===== config.mk =====
export PLATFORM = ihp-sg13g2
export DESIGN_NAME = fetch_stage
export DESIGN_NICKNAME = d
export VERILOG_FILES = /design/src/rtl/fetch_pkg.sv /design/src/rtl/if_id_reg.sv /design/src/rtl/fetch_stage.sv
export SDC_FILE = /design/constraint.sdc
export NUM_CORES = 1
export LEC_CHECK = 0
export BUFFER_PORTS_ARGS = -buffer_cell sg13g2_buf_2
export CAP_MARGIN = 10
export CORE_ASPECT_RATIO = 1.4
export CORE_MARGIN = 24
export CORE_UTILIZATION = 51
export DETAILED_ROUTE_END_ITERATION = 10
export PLACE_DENSITY_LB_ADDON = 0.08
export REMOVE_ABC_BUFFERS = 1
export SYNTH_ARGS = -nofsm -noshare
export SYNTH_HDL_FRONTEND = slang
export SYNTH_SLANG_ARGS = --single-unit
export TNS_END_PERCENT = 30

===== constraint.sdc =====
create_clock -name clk -period 1.5 [get_ports clk]
set_input_delay 0.225 -clock clk [delete_from_list [all_inputs] [get_ports clk]]
set_output_delay 0.225 -clock clk [all_outputs]
set_load 0.03 [all_outputs]

===== src/rtl/fetch_pkg.sv =====
// fetch_pkg: types and constants shared by the instruction-fetch stage.
//   fetch_state_t : fetch FSM states (REQ, WAIT, HOLD, DRAIN)
//   NOP_INSTR     : canonical RISC-V NOP (addi x0, x0, 0) used for IF/ID bubbles
package fetch_pkg;

  typedef enum logic [1:0] {
    REQ   = 2'd0,  // request presented to instruction memory
    WAIT  = 2'd1,  // request accepted, waiting for the response
    HOLD  = 2'd2,  // response captured while decode was stalled
    DRAIN = 2'd3   // outstanding response belongs to a squashed path
  } fetch_state_t;

  localparam logic [31:0] NOP_INSTR = 32'h0000_0013;

endpackage


===== src/rtl/if_id_reg.sv =====
// if_id_reg: IF/ID pipeline register with load, flush and hold controls.
// Ports:
//   clk, rst_n             : clock, asynchronous active-low reset
//   flush                  : squash contents (NOP, invalid); overrides everything
//   load                   : capture load_instr/load_pc/load_pc_plus4 as valid
//   stall                  : keep contents when not flushing or loading
//   load_instr/pc/pc_plus4 : incoming instruction, its PC and PC+4
//   instr, pc, pc_plus4    : registered IF/ID contents
//   valid                  : IF/ID holds a real instruction
// With neither load nor stall a bubble (NOP, invalid) is inserted.
module if_id_reg
  import fetch_pkg::*;
#(
  parameter int DATA_WIDTH = 32
) (
  input  logic                  clk,
  input  logic                  rst_n,
  input  logic                  flush,
  input  logic                  load,
  input  logic                  stall,
  input  logic [DATA_WIDTH-1:0] load_instr,
  input  logic [DATA_WIDTH-1:0] load_pc,
  input  logic [DATA_WIDTH-1:0] load_pc_plus4,
  output logic [DATA_WIDTH-1:0] instr,
  output logic [DATA_WIDTH-1:0] pc,
  output logic [DATA_WIDTH-1:0] pc_plus4,
  output logic                  valid
);

  localparam logic [DATA_WIDTH-1:0] NOP_W = DATA_WIDTH'(NOP_INSTR);

  // IF/ID state: flush beats load, load beats hold, otherwise bubble.
  always_ff @(posedge clk or negedge rst_n) begin
    if (!rst_n) begin
      instr    <= NOP_W;
      pc       <= '0;
      pc_plus4 <= '0;
      valid    <= 1'b0;
    end else if (flush) begin
      // PC fields are left alone: only the instruction and valid matter
      instr <= NOP_W;
      valid <= 1'b0;
    end else if (load) begin
      instr    <= load_instr;
      pc       <= load_pc;
      pc_plus4 <= load_pc_plus4;
      valid    <= 1'b1;
    end else if (stall) begin
      instr <= instr;
      valid <= valid;
    end else begin
      instr <= NOP_W;
      valid <= 1'b0;
    end
  end

endmodule


===== src/rtl/fetch_stage.sv =====
// fetch_stage: RISC-V instruction-fetch stage.
// Owns the PC, issues one outstanding fetch at a time over a valid/ready
// request channel, buffers a response that arrives while decode is stalled
// and feeds the IF/ID register.
// Ports:
//   clk, rst_n                      : clock, asynchronous active-low reset
//   PCN, PCSrc                      : next PC from the next-PC mux, redirect strobe
//   StallD                          : decode stall from the hazard unit
//   PCF, PCPlus4F                   : current fetch PC and PC+4 (to next-PC mux)
//   imem_req_valid/ready, imem_addr : fetch request channel
//   imem_rsp_valid, imem_rsp_data   : fetch response (single-cycle pulse)
//   InstrD, PCD, PCPlus4D, ValidD   : IF/ID register outputs
module fetch_stage
  import fetch_pkg::*;
#(
  parameter int                    DATA_WIDTH = 32,
  parameter logic [DATA_WIDTH-1:0] RESET_PC   = 32'h0000_0000
) (
  input  logic                  clk,
  input  logic                  rst_n,
  input  logic [DATA_WIDTH-1:0] PCN,
  input  logic                  PCSrc,
  input  logic                  StallD,
  output logic [DATA_WIDTH-1:0] PCF,
  output logic [DATA_WIDTH-1:0] PCPlus4F,
  output logic                  imem_req_valid,
  input  logic                  imem_req_ready,
  output logic [DATA_WIDTH-1:0] imem_addr,
  input  logic                  imem_rsp_valid,
  input  logic [DATA_WIDTH-1:0] imem_rsp_data,
  output logic [DATA_WIDTH-1:0] InstrD,
  output logic [DATA_WIDTH-1:0] PCD,
  output logic [DATA_WIDTH-1:0] PCPlus4D,
  output logic                  ValidD
);

  localparam logic [DATA_WIDTH-1:0] NOP_W = DATA_WIDTH'(NOP_INSTR);
  localparam logic [DATA_WIDTH-1:0] FOUR  = DATA_WIDTH'(32'd4);

  fetch_state_t          state_r;
  fetch_state_t          state_nxt_s;
  logic [DATA_WIDTH-1:0] pc_r;
  logic [DATA_WIDTH-1:0] pc_nxt_s;
  logic [DATA_WIDTH-1:0] pc_plus4_s;
  logic [DATA_WIDTH-1:0] hold_buf_r;
  logic                  hold_wr_s;
  logic                  load_s;
  logic [DATA_WIDTH-1:0] load_instr_s;

  // Wraps modulo 2^DATA_WIDTH by construction.
  assign pc_plus4_s     = pc_r + FOUR;
  assign PCF            = pc_r;
  assign PCPlus4F       = pc_plus4_s;
  assign imem_addr      = pc_r;
  assign imem_req_valid = (state_r == REQ);

  // Next-state, next-PC and IF/ID load decode; redirect always has priority.
  always_comb begin
    state_nxt_s  = state_r;
    pc_nxt_s     = pc_r;
    load_s       = 1'b0;
    load_instr_s = imem_rsp_data;
    hold_wr_s    = 1'b0;
    case (state_r)
      REQ: begin
        if (PCSrc) begin
          pc_nxt_s = PCN;
          // an accepted request now fetches a dead path: its response must be drained
          if (imem_req_ready) begin
            state_nxt_s = DRAIN;
          end else begin
            state_nxt_s = REQ;
          end
        end else if (imem_req_ready) begin
          state_nxt_s = WAIT;
        end else begin
          state_nxt_s = REQ;
        end
      end
      WAIT: begin
        if (PCSrc) begin
          pc_nxt_s = PCN;
          if (imem_rsp_valid) begin
            state_nxt_s = REQ;
          end else begin
            state_nxt_s = DRAIN;
          end
        end else if (imem_rsp_valid) begin
          if (!StallD) begin
            load_s      = 1'b1;
            pc_nxt_s    = PCN;
            state_nxt_s = REQ;
          end else begin
            // PCF stays put so it still names the buffered instruction
            hold_wr_s   = 1'b1;
            state_nxt_s = HOLD;
          end
        end else begin
          state_nxt_s = WAIT;
        end
      end
      HOLD: begin
        if (PCSrc) begin
          pc_nxt_s    = PCN;
          state_nxt_s = REQ;
        end else if (!StallD) begin
          load_s       = 1'b1;
          load_instr_s = hold_buf_r;
          pc_nxt_s     = PCN;
          state_nxt_s  = REQ;
        end else begin
          state_nxt_s = HOLD;
        end
      end
      DRAIN: begin
        if (PCSrc) begin
          pc_nxt_s = PCN;
          // a stale response in the same cycle still completes the drain
          if (imem_rsp_valid) begin
            state_nxt_s = REQ;
          end else begin
            state_nxt_s = DRAIN;
          end
        end else if (imem_rsp_valid) begin
          state_nxt_s = REQ;
        end else begin
          state_nxt_s = DRAIN;
        end
      end
      default: begin
        state_nxt_s = REQ;
        pc_nxt_s    = pc_r;
      end
    endcase
  end

  // FSM state and program counter.
  always_ff @(posedge clk or negedge rst_n) begin
    if (!rst_n) begin
      state_r <= REQ;
      pc_r    <= RESET_PC;
    end else begin
      state_r <= state_nxt_s;
      pc_r    <= pc_nxt_s;
    end
  end

  // Hold buffer: captures a response that arrived while decode was stalled.
  always_ff @(posedge clk or negedge rst_n) begin
    if (!rst_n) begin
      hold_buf_r <= NOP_W;
    end else if (hold_wr_s) begin
      hold_buf_r <= imem_rsp_data;
    end else begin
      hold_buf_r <= hold_buf_r;
    end
  end

  // PC fields come from PCF both for a direct load and for a HOLD load,
  // since PCF does not move while an instruction is buffered.
  if_id_reg #(
    .DATA_WIDTH(DATA_WIDTH)
  ) u_if_id (
    .clk          (clk),
    .rst_n        (rst_n),
    .flush        (PCSrc),
    .load         (load_s),
    .stall        (StallD),
    .load_instr   (load_instr_s),
    .load_pc      (pc_r),
    .load_pc_plus4(pc_plus4_s),
    .instr        (InstrD),
    .pc           (PCD),
    .pc_plus4     (PCPlus4D),
    .valid        (ValidD)
  );

endmodule

== Word-level counts from Yosys, hierarchy flattened ==
Cells that the tools add are included.

* Add/sub/neg operators: 1
* Equal/unequal tests: 6
* Mux-type cells: 32
* Bitwise operators: 1
* Reduce and logical (&&, ||, !) cells: 4

{| class="wikitable"
|+ Operators with widths
! operator !! count
|-
| two-way mux 32 bit || 10
|-
| case mux 32 bit (3 select lines) || 1
|-
| adder 32 x 3 -> 32 bit, second input constant || 1
|-
| two-way mux 2 bit || 7
|-
| two-way mux 1 bit || 12
|-
| case mux 2 bit (4 select lines) || 1
|-
| equality test 2 bit, second input constant || 2
|-
| AND reduction 2 bit || 2
|-
| != test 3 x 2 -> 1 bit, second input constant || 1
|-
| != test 3 bit, second input constant || 1
|-
| equality test 2 x 1 -> 1 bit, second input constant || 1
|-
| logical NOT 2 bit || 1
|-
| != test 2 x 1 -> 1 bit, second input constant || 1
|-
| case mux 1 bit (2 select lines) || 1
|-
| OR reduction 2 bit || 1
|-
| NOT 1 bit || 1
|}

* Flip-flop bits (word level): 163
* Input port bits: 70
* Output and inout bits: 194
* Logic and storage cells: 51

== Logic depth before layout (Yosys ltp) ==
Gate-level depths: netlist of the first run.

* Depth after elaboration: 6
* Gate-level depth with buffers: 9
* Mapped depth without buffers: 5

== By module ==
Synthesis of the first run repeated with hierarchy kept, for this count alone.

* Cells, all modules: 603
* Area total of the unflattened synthesis: 13,760.4 µm²

{| class="wikitable"
|+ Modules (own cells, without submodules)
! module !! instances !! cells each !! area an instance (µm²) !! sequential area each (µm²)
|-
| if_id_reg || 1 || 285 || 7,332.0 || 4,751.9
|-
| fetch_stage || 1 || 318 || 6,428.4 || 3,233.3
|}

== Least setup slack after synthesis of the first run ==
No wires, ideal clock.

* Kind: register to register
* Start: register pc_r[2] (netlist: PCF[2])
* End: register u_if_id.pc_plus4[22]
* Setup time: 0.122 ns
* Data arrival time: 1.425 ns
* Required time: 1.378 ns
* Slack: -0.048 ns
* Stages on the path, launching flop included: 9
* Buffers on the path: 3
* Clock period less this slack: 1.548 ns
* Path through: dfrbpq_1 > buf_8 > nand4_1 > buf_4 > nor3_2 > buf_8 > nand3_1 > xnor2_1 > mux2_1

* Cells in the longest elaborated chain, start to end: 1

{| class="wikitable"
|+ Ends and longest elaborated chain
! element !! RTL line !! text
|-
| from (decl) || fetch_stage.sv:42 || <nowiki>logic [DATA_WIDTH-1:0] pc_r;</nowiki>
|-
| from (signal assigned) || fetch_stage.sv:144 || <nowiki>pc_r <= pc_nxt_s;</nowiki>
|-
| adder 32 x 3 -> 32 bit || fetch_stage.sv:51 || <nowiki>assign pc_plus4_s = pc_r + FOUR;</nowiki>
|-
| via PCPlus4F[22] || fetch_stage.sv:25 || <nowiki>output logic [DATA_WIDTH-1:0] PCPlus4F,</nowiki>
|-
| to (signal assigned) || if_id_reg.sv:46 || <nowiki>pc_plus4 <= load_pc_plus4;</nowiki>
|-
| to (decl) || if_id_reg.sv:26 || <nowiki>output logic [DATA_WIDTH-1:0] pc_plus4,</nowiki>
|}

The timed path passes the listed nets, and every way through them passes these cells.
A chain may end at the register's enable or synchronous reset.

== Final worst setup path of the first run ==
* Start: register pc_r[5] (netlist: PCF[5])
* End: output PCPlus4F[20]

* Cells in the longest elaborated chain, start to end: 1

{| class="wikitable"
|+ Ends and longest elaborated chain
! element !! RTL line
|-
| adder 32 x 3 -> 32 bit || fetch_stage.sv:51
|-
| to (decl) || fetch_stage.sv:25
|}

Every way passes these cells.

==> results of run 1 <==
-- cell type report --
type                            count  area (sq um)
Fill cell                        1118          7500
Clock inverter                      1          5.44
Sequential cell                   161          7890
Inverter                           36           196
Multi-Input combinational cell    292          4270
Timing Repair Buffer              411          3710
Clock buffer                       49          1500
-- cell usage after synthesis (2+ instances only) --
master | n | share of area, %
dfrbpq_1 | 161 | 60
mux2_1 | 148 | 20
buf_1 | 48 | 2.7
inv_1 | 36 | 1.5
a22oi_1 | 31 | 2.6
xnor2_1 | 24 | 2.7
buf_2 | 19 | 1.3
nand2_1 | 12 | 0.66
nand4_1 | 12 | 1.0
nand3_1 | 11 | 0.76
nor2_1 | 11 | 0.61
a21oi_1 | 8 | 0.55
buf_4 | 8 | 0.89
buf_8 | 6 | 1.1
o21ai_1 | 5 | 0.35
xor2_1 | 5 | 0.55
and2_1 | 4 | 0.28
and3_1 | 3 | 0.29
and4_1 | 3 | 0.33
nor2b_1 | 3 | 0.21
mux2_2 | 2 | 0.30
nand2b_1 | 2 | 0.14
or2_1 | 2 | 0.14
-- sequential cells by signal, summed over array words and instances (netlist names) --
name and flops:
u_if_id.instr 32, u_if_id.pc_plus4 30, u_if_id.pc 32, u_if_id.valid 1, PCF 32, state_r 2
hold_buf_r 32
-- kinds of logic (layout without fill, tap and decap cells) --
family | Yosys count | in the layout | synth area share (%)
AOI/OAI and AO/OA | 46 | 46 | 3.67
buffers and inverters | 117 | 497 | 7.43
and+or+nand+nor | 67 | 67 | 4.80
muxes | 150 | 150 | 20.8
DFF | 161 | 161 | 60.1
xor gates and xnor gates | 29 | 29 | 3.21
-- power by group through the flow --
stage / sequential (mW) / clock, mW / combinational (mW)
after global placement: 8.50 / 0 / 5.01
after global routing: 8.64 / 4.80 / 5.46
after CTS: 8.52 / 4.60 / 5.16
after detailed placement: 8.55 / 0 / 5.06
after floorplan: 9.76 / 0 / 1.79
final: 8.51 / 4.58 / 5.14
-- worst max-delay path, stage by stage, from the launching register on --
cell	delay, ps
dfrbpq_1	180
nand4_1	120
buf_2	110
nor3_2	130
buf_8	120
buf_1	70
nand4_1	130
xnor2_1	160
buf_2	160
-- metal layers --
metal | GRT usage, % | vias to the layer above
Metal2 | 24.3 | 2597
Metal3 | 15.4 | 90
Metal4 | 0.362 | 0
Metal1 | - | 2821
Metal5 | 0 | -
-- cell usage in the layout, fill, tap and decap left out, types with 2 or more instances in the layout --
cell           instances
nor2_2                 2
nand2_1               11
xor2_1                 5
a22oi_1               31
nor2_1                10
buf_16                16
buf_8                 43
buf_2                277
or2_1                  2
and2_1                 4
and4_1                 2
nand3_1               11
and3_1                 3
mux2_1               148
o21ai_1                5
xnor2_1               24
a21oi_1                8
buf_1                117
inv_1                 37
nand4_1               12
dlygate4sd3_1          4
dfrbpq_1             159
buf_4                  3
dfrbpq_2               2
nor2b_1                3
nand2b_1               2
mux2_2                 2
-- worst max-delay path by stage --
stage / startpoint / to / slack [ps] / cells after the start
after floorplan: state_r[1] / u_if_id.pc_plus4[10] / -910 / 4
after global placement: PCF[9] / PCPlus4F[24] / 150 / 7
after detailed placement: PCF[4] / PCPlus4F[24] / 100 / 7
after CTS: PCF[3] / PCPlus4F[26] / -190 / 8
after global routing: PCF[5] / PCPlus4F[20] / -420 / 8
final: PCF[5] / PCPlus4F[20] / -280 / 8
-- per-stage QoR --
stage          power, mW  setup WS, ps
4_1_cts             18.3          -188
3_3_place_gp        13.5           147
5_1_grt             18.9          -418
6_report            18.2          -283
3_5_place_dp        13.6           101
2_1_floorplan       11.5          -914
-- repair_timing --
action / 4_1_cts / 5_1_grt
endpoints found under the setup margin: 25 / 27
gates resized for setup: 11 / 3
hold buffers: 0 / 4
endpoints found under the hold margin: 0 / 4
setup buffers: 32 / 9
pin swaps: 14 / 11
==> run_results.csv, run 1 <==
group,metric,value,unit
critical_path,r2r-end,"u_if_id.pc_plus4[31]",
floorplan,nWellTaps,0,
critical_path,worstPathArrival,1560,ps
worst_hold_path,hold_end,"PCF[6]",
pwr,p_int,13.3,mW
final_layout,final_nets,1021,
detailed_routing,routed-wl-metal4,657,microns
worst_hold_path,worstHoldStart,"PCN[6]",
pwr,leakage,619,nW
critical_path,cp-start-kind,"flip-flop",
detailed_routing,top_layer_used,"Metal4",
clocking,cts_made_buffers,49,
detailed_routing,ant_nets,0,
placed_design,dp.cells,856,
floorplan,ios,264,
pwr,switching_power,4.96,mW
global_route,grt_overflow,0,
sta,tns,-5000,ps
detailed_routing,drt_first_pass_iters,4,
clocking,clk_latency,370,ps
yosys,ys_seq_elements,161,
placed_design,gp_congestion,0.614,
pwr,sw_frac_of_total,27.2,%
yosys,ys_warn_count,1,
yosys,seq_area_frac_synth,60.1,%
detailed_routing,drt-metal2-wl,17100,microns
global_route,grtUsageTotal,9.80,%
final_layout,diodes,0,
floorplan,core_area,25100,sq um
floorplan,num_rows,49,
status,violations,"max-fanout violations, negative setup slack",
sta,drv_fanout,1,
critical_path,rr_startpoint,"PCF[5]",
clocking,cts_tree,"built",
final_layout,final_area,17600,sq um
pwr,ir_drop,13.1,mV
placed_design,dp_hpwl,25700,microns
sta,skew,9.29,ps
worst_hold_path,hp-class,"input port to flip-flop",
global_route,grt_max_degree,17,
global_route,grt_pass1_wl,47400,microns
sta,fin_crit,1780,ps
detailed_routing,wl,32300,microns
final_layout,postLayoutCoreUtil,70.1,%
detailed_routing,dr_total_vias,5508,
yosys,synth.distinct_cells,29,
floorplan,start_util,52.3,%
global_route,grt_pass1_vias,6011,
clocking,clock-sinks,161,
floorplan,die_area,43600,sq um
pwr,p_per_area,1040,nW/um^2
critical_path,critical_path_required,1270,ps
detailed_routing,drc,0,
sta,finalSetupViolCount,27,
final_layout,area_delta_synth_final,33.9,%
placed_design,placedInstanceArea,15600,sq um
detailed_routing,metal3WireLength,14600,microns
yosys,synth_cells,570,
sta,timing.final.crit_share,119,%
clocking,clockRootBuffer,"buf_8",
sta,tightest_slew,247,ps
yosys,syn-cell-area,13100,sq um
yosys,avgSynthCellArea,23.0,sq um
floorplan,die_x,184,microns
sta,hold_viol_final,0,
run,maxCapViolCount,0,
pwr,seqPwrFrac,46.7,%
floorplan,die_h,238,microns
clocking,clk_pin_slew,20,ps
sta,worst_hold_slack,27.1,ps
global_route,antenna_found_initial,0,
sta,rsz0062_at_grt,"yes",
critical_path,endpoint_kind,"output port",
final_layout,instances_no_fill,950,
detailed_routing,drt_iter0_markers,328,
yosys,ys.flop_type,"dfrbpq_1",
sta,timing.slew.headroom,90.1,%
clocking,htree_num_levels,5,
detailed_routing,wl_per_cell,34.0,microns
final_layout,layout-drive-gt1-share,36.6,%
clocking,clk_path_buf_depth,3,
pwr,clock_power_share,25.1,%
sta,setup_ws,-283,ps
sta,fmax,561,MHz
critical_path,rrSetupSlack,-240,ps
critical_path,r2r_cells,16,
placed_design,port_buffers,263,
worst_hold_path,holdPathStages,3,
critical_path,crit_path_max_fanout,7,
pwr,combPwrFrac,28.2,%
critical_path,worstSetupPathType,"flip-flop to output port",
sta,finalMaxSlewViolations,0,
detailed_routing,vias_per_cell,5.80,
status,status,"complete, but fails checks",
Note: power is estimated with default switching activity, not from simulation.
==> inputs of run 2 (changes only) <==
--- a/config.mk
+++ b/config.mk
@@ -5,12 +5,13 @@
 export SDC_FILE = /design/constraint.sdc
 export NUM_CORES = 1
 export LEC_CHECK = 0
-export BUFFER_PORTS_ARGS = -buffer_cell sg13g2_buf_2
+export ABC_AREA = 1
 export CAP_MARGIN = 10
 export CORE_ASPECT_RATIO = 1.4
 export CORE_MARGIN = 24
-export CORE_UTILIZATION = 51
+export CORE_UTILIZATION = 55
 export DETAILED_ROUTE_END_ITERATION = 10
+export DONT_BUFFER_PORTS = 1
 export PLACE_DENSITY_LB_ADDON = 0.08
 export REMOVE_ABC_BUFFERS = 1
 export SYNTH_ARGS = -nofsm -noshare
==> constraint.sdc (replaced) <==
create_clock -name clk -period 2.09 [get_ports clk]
set_input_delay 0.3135 -clock clk [delete_from_list [all_inputs] [get_ports clk]]
set_output_delay 0.3135 -clock clk [all_outputs]
set_load 0.03 [all_outputs]
==> run_results.csv, run 2 <==
group,metric,value,unit
status,status,"complete, but fails checks",
status,violations,"max-fanout violations, negative setup slack",
critical_path,r2r-end,"u_if_id.pc_plus4[29]",
final_layout,layout-drive-gt1-share,11.3,%
critical_path,crit_chain,"nand2_2, nor3_2, nand4_1, nor3_2, nand3_1, buf_4, nor3_2, nand3_1, buf_4, nor3_2, buf_2, nand3_1, and2_2",
yosys,netlist.area_leader.share,60.9,%
critical_path,cp_slowest_cell,"dfrbpq_1",
yosys,ys_warn_count,1,
critical_path,rrSetupSlack,-210,ps
sta,rsz0062_at_grt,"yes",
critical_path,worstSetupPathType,"flip-flop to output port",
sta,timing.slew.headroom,83.4,%
critical_path,worstPathArrival,2000,ps
yosys,synthTopCellsByArea,"dfrbpq_1 (61%), o21ai_1 (7.2%), nand2_1 (6.0%)",
global_route,grt_max_degree,162,
global_route,grt_overflow,0,
floorplan,die_area,40800,sq um
detailed_routing,drt_first_pass_iters,4,
detailed_routing,vias_per_cell,6.30,
placed_design,port_buffers,0,
yosys,synth_comb_area_leader,"simple AND/OR/NAND/NOR gates",
clocking,clockRootBuffer,"buf_8",
pwr,power,12.1,mW
critical_path,crit_family,"simple AND/OR/NAND/NOR gates",
detailed_routing,ant_nets,0,
critical_path,crit_path_max_fanout,3,
clocking,htree_num_levels,5,
final_layout,area_delta_synth_final,16.6,%
global_route,antenna_found_initial,0,
yosys,synthSimpleGateAreaFrac,13.6,%
yosys,synth_cells,762,
sta,tightest_slew,416,ps
yosys,yosysTopAreaCell,"dfrbpq_1",
sta,fmax,432,MHz
final_layout,diodes,0,
critical_path,crit_path_start,"PCF[2]",
sta,timing.final.crit_share,111,%
placed_design,gp_congestion,0.606,
floorplan,die_x,178,microns
sta,fin_crit,2310,ps
yosys,seq_area_frac_synth,60.9,%
clocking,cts_made_buffers,49,
detailed_routing,drt_iter0_markers,250,
floorplan,num_rows,47,
clocking,clk_path_buf_depth,3,
pwr,combPwrFrac,16.2,%
critical_path,path_buf_inv,3,
final_layout,register_area,7890,sq um
clocking,cts_tree,"built",
yosys,ys_seq_elements,161,
yosys,yosysMostFrequentCell,"dfrbpq_1",
pwr,p_per_area,802,nW/um^2
final_layout,multi_input_area,4110,sq um
pwr,leakage,604,nW
floorplan,start_util,56.2,%
yosys,ys.flop_type,"dfrbpq_1",
sta,skew,9.05,ps
clocking,clk_latency,370,ps
yosys,muxShareOfSynthArea,3.36,%
run,maxCapViolCount,0,
floorplan,core_area,23000,sq um
floorplan,ios,264,
sta,worst_hold_slack,23.7,ps
final_layout,final_nets,942,
sta,finalMaxSlewViolations,0,
global_route,grt_pass1_vias,5508,
critical_path,cp-start-kind,"flip-flop",
floorplan,nWellTaps,0,
global_route,grtUsageTotal,9.18,%
detailed_routing,dr_total_vias,5486,
clocking,clk_pin_slew,30,ps
yosys,syn-cell-area,12900,sq um
detailed_routing,drc,0,
floorplan,die_h,230,microns
sta,setup_ws,-223,ps
final_layout,final_cell_mix,"dfrbpq_1 (160), buf_1 (114), nand2_1 (104)",
worst_hold_path,hp-class,"input port to flip-flop",
final_layout,layout_commonest_cell,"dfrbpq_1",
critical_path,critical_path_required,1780,ps
yosys,synth_compound_area_share,12.6,%
pwr,p_int,8.65,mW
detailed_routing,wl_per_cell,32.6,microns
pwr,switching_power,3.46,mW
final_layout,nFillCells,1084,
sta,hold_viol_final,0,
yosys,avgSynthCellArea,17.0,sq um
placed_design,place_worst_setup_slack,92.5,ps
pwr,ir_drop,9.01,mV
critical_path,cpPeakStageDelay,190,ps
critical_path,crit_top_cell,"nor3_2",
detailed_routing,wl,28400,microns
critical_path,r2r_cells,24,
yosys,synth_common_cells,"dfrbpq_1 (161), nand2_1 (107), o21ai_1 (103), inv_1 (80), nor2_1 (80)",
sta,drv_fanout,1,
critical_path,critPathCapture,"PCPlus4F[31]",
yosys,synthXorXnorAreaFrac,1.79,%
global_route,grt_pass1_wl,41200,microns
critical_path,path_depth,13,
critical_path,endpoint_kind,"output port",
pwr,seqPwrFrac,56.9,%
clocking,clock-sinks,161,
critical_path,rr_startpoint,"PCF[2]",
sta,finalSetupViolCount,14,
pwr,clock_power_share,26.9,%
pwr,sw_frac_of_total,28.6,%
yosys,synth.distinct_cells,24,
placed_design,dp_hpwl,21300,microns
-- run 2: cell count changes after synthesis, sizes merged, moves of 11 or more --
cell | before | now
nand2 | 12 | 112
nand4 | 12 | 1
a21oi | 8 | 73
o21ai | 5 | 103
nor2 | 12 | 80
inv | 36 | 81
mux2 | 150 | 24
a22oi | 31 | 1
-- run 2: cell families after synthesis --
logic type / count (synthesis)
compound gates: 179
xor+xnor: 16
buf+inv: 156
flops: 161
mux: 24
simple gates: 226
-- run 2: per-layer routing --
layer | part of all wire [%] | track usage (%) | wire length, microns
Metal2 | 50 | 22.8 | 14300
Metal5 | 0 | 0 | 0
Metal4 | 4.5 | 0.715 | 1290
Metal3 | 45 | 14.2 | 12800
-- run 2: power by group through the flow --
stage,logic (mW),registers [mW],clock network [mW]
2_1_floorplan,1.27,6.96,0
3_3_place_gp,1.85,6.94,0
3_5_place_dp,1.90,6.95,0
4_1_cts,1.95,6.93,3.30
5_1_grt,2.18,6.99,3.43
6_report,1.96,6.89,3.26
-- run 2: worst reg2reg max path, stage delays in order, from the launching register on --
cell      delay, ps
dfrbpq_1        190
nand2_2          70
nor3_2           90
nand4_1         160
nor3_2          110
nand3_1          90
buf_4           100
nor3_2          100
nand3_1         100
buf_4           100
nor3_2          120
nand2_2          70
buf_1            80
buf_1            70
buf_1            60
buf_1            60
buf_1            70
buf_1            70
buf_1            70
buf_1            80
buf_1            70
buf_1            70
buf_1            70
nand3_1          50
o21ai_1          50
-- run 2: metrics by stage --
stage	TNS, ps	std cells	instance area (sq um)	util, %
floorplan	-300580	687	12400	-
global placement	0	787	13200	57.2
detailed placement	0	787	13200	57.2
CTS	-2570	861	15000	64.9
global route	-4980	871	15100	65.6
finish	-1810	871	15100	65.6
-- run 2: what timing repair did --
item,in CTS,in global routing
gates resized for setup,24,14
hold buffers,0,0
pin swaps,9,9
setup buffers,24,10
gates cloned,0,0
endpoints found under the setup margin,18,23
-- run 2: cell type report --
| cell class | count | area share [%] |
|---|---|---|
| Inverter | 81 | 3.02 |
| Clock inverter | 1 | 0.0360 |
| Multi-Input combinational cell | 445 | 27.2 |
| Clock buffer | 49 | 9.96 |
| Timing Repair Buffer | 134 | 7.51 |
| Sequential cell | 161 | 52.2 |
-- run 2: worst min path at each step --
stage / from / end / cells after the start
floorplan: hold_buf_r[0] / hold_buf_r[0] / 2
global placement: hold_buf_r[26] / hold_buf_r[26] / 2
detailed placement: hold_buf_r[25] / hold_buf_r[25] / 2
CTS: imem_rsp_data[0] / hold_buf_r[0] / 1
global route: imem_rsp_data[0] / hold_buf_r[0] / 1
finish: imem_rsp_data[0] / hold_buf_r[0] / 1
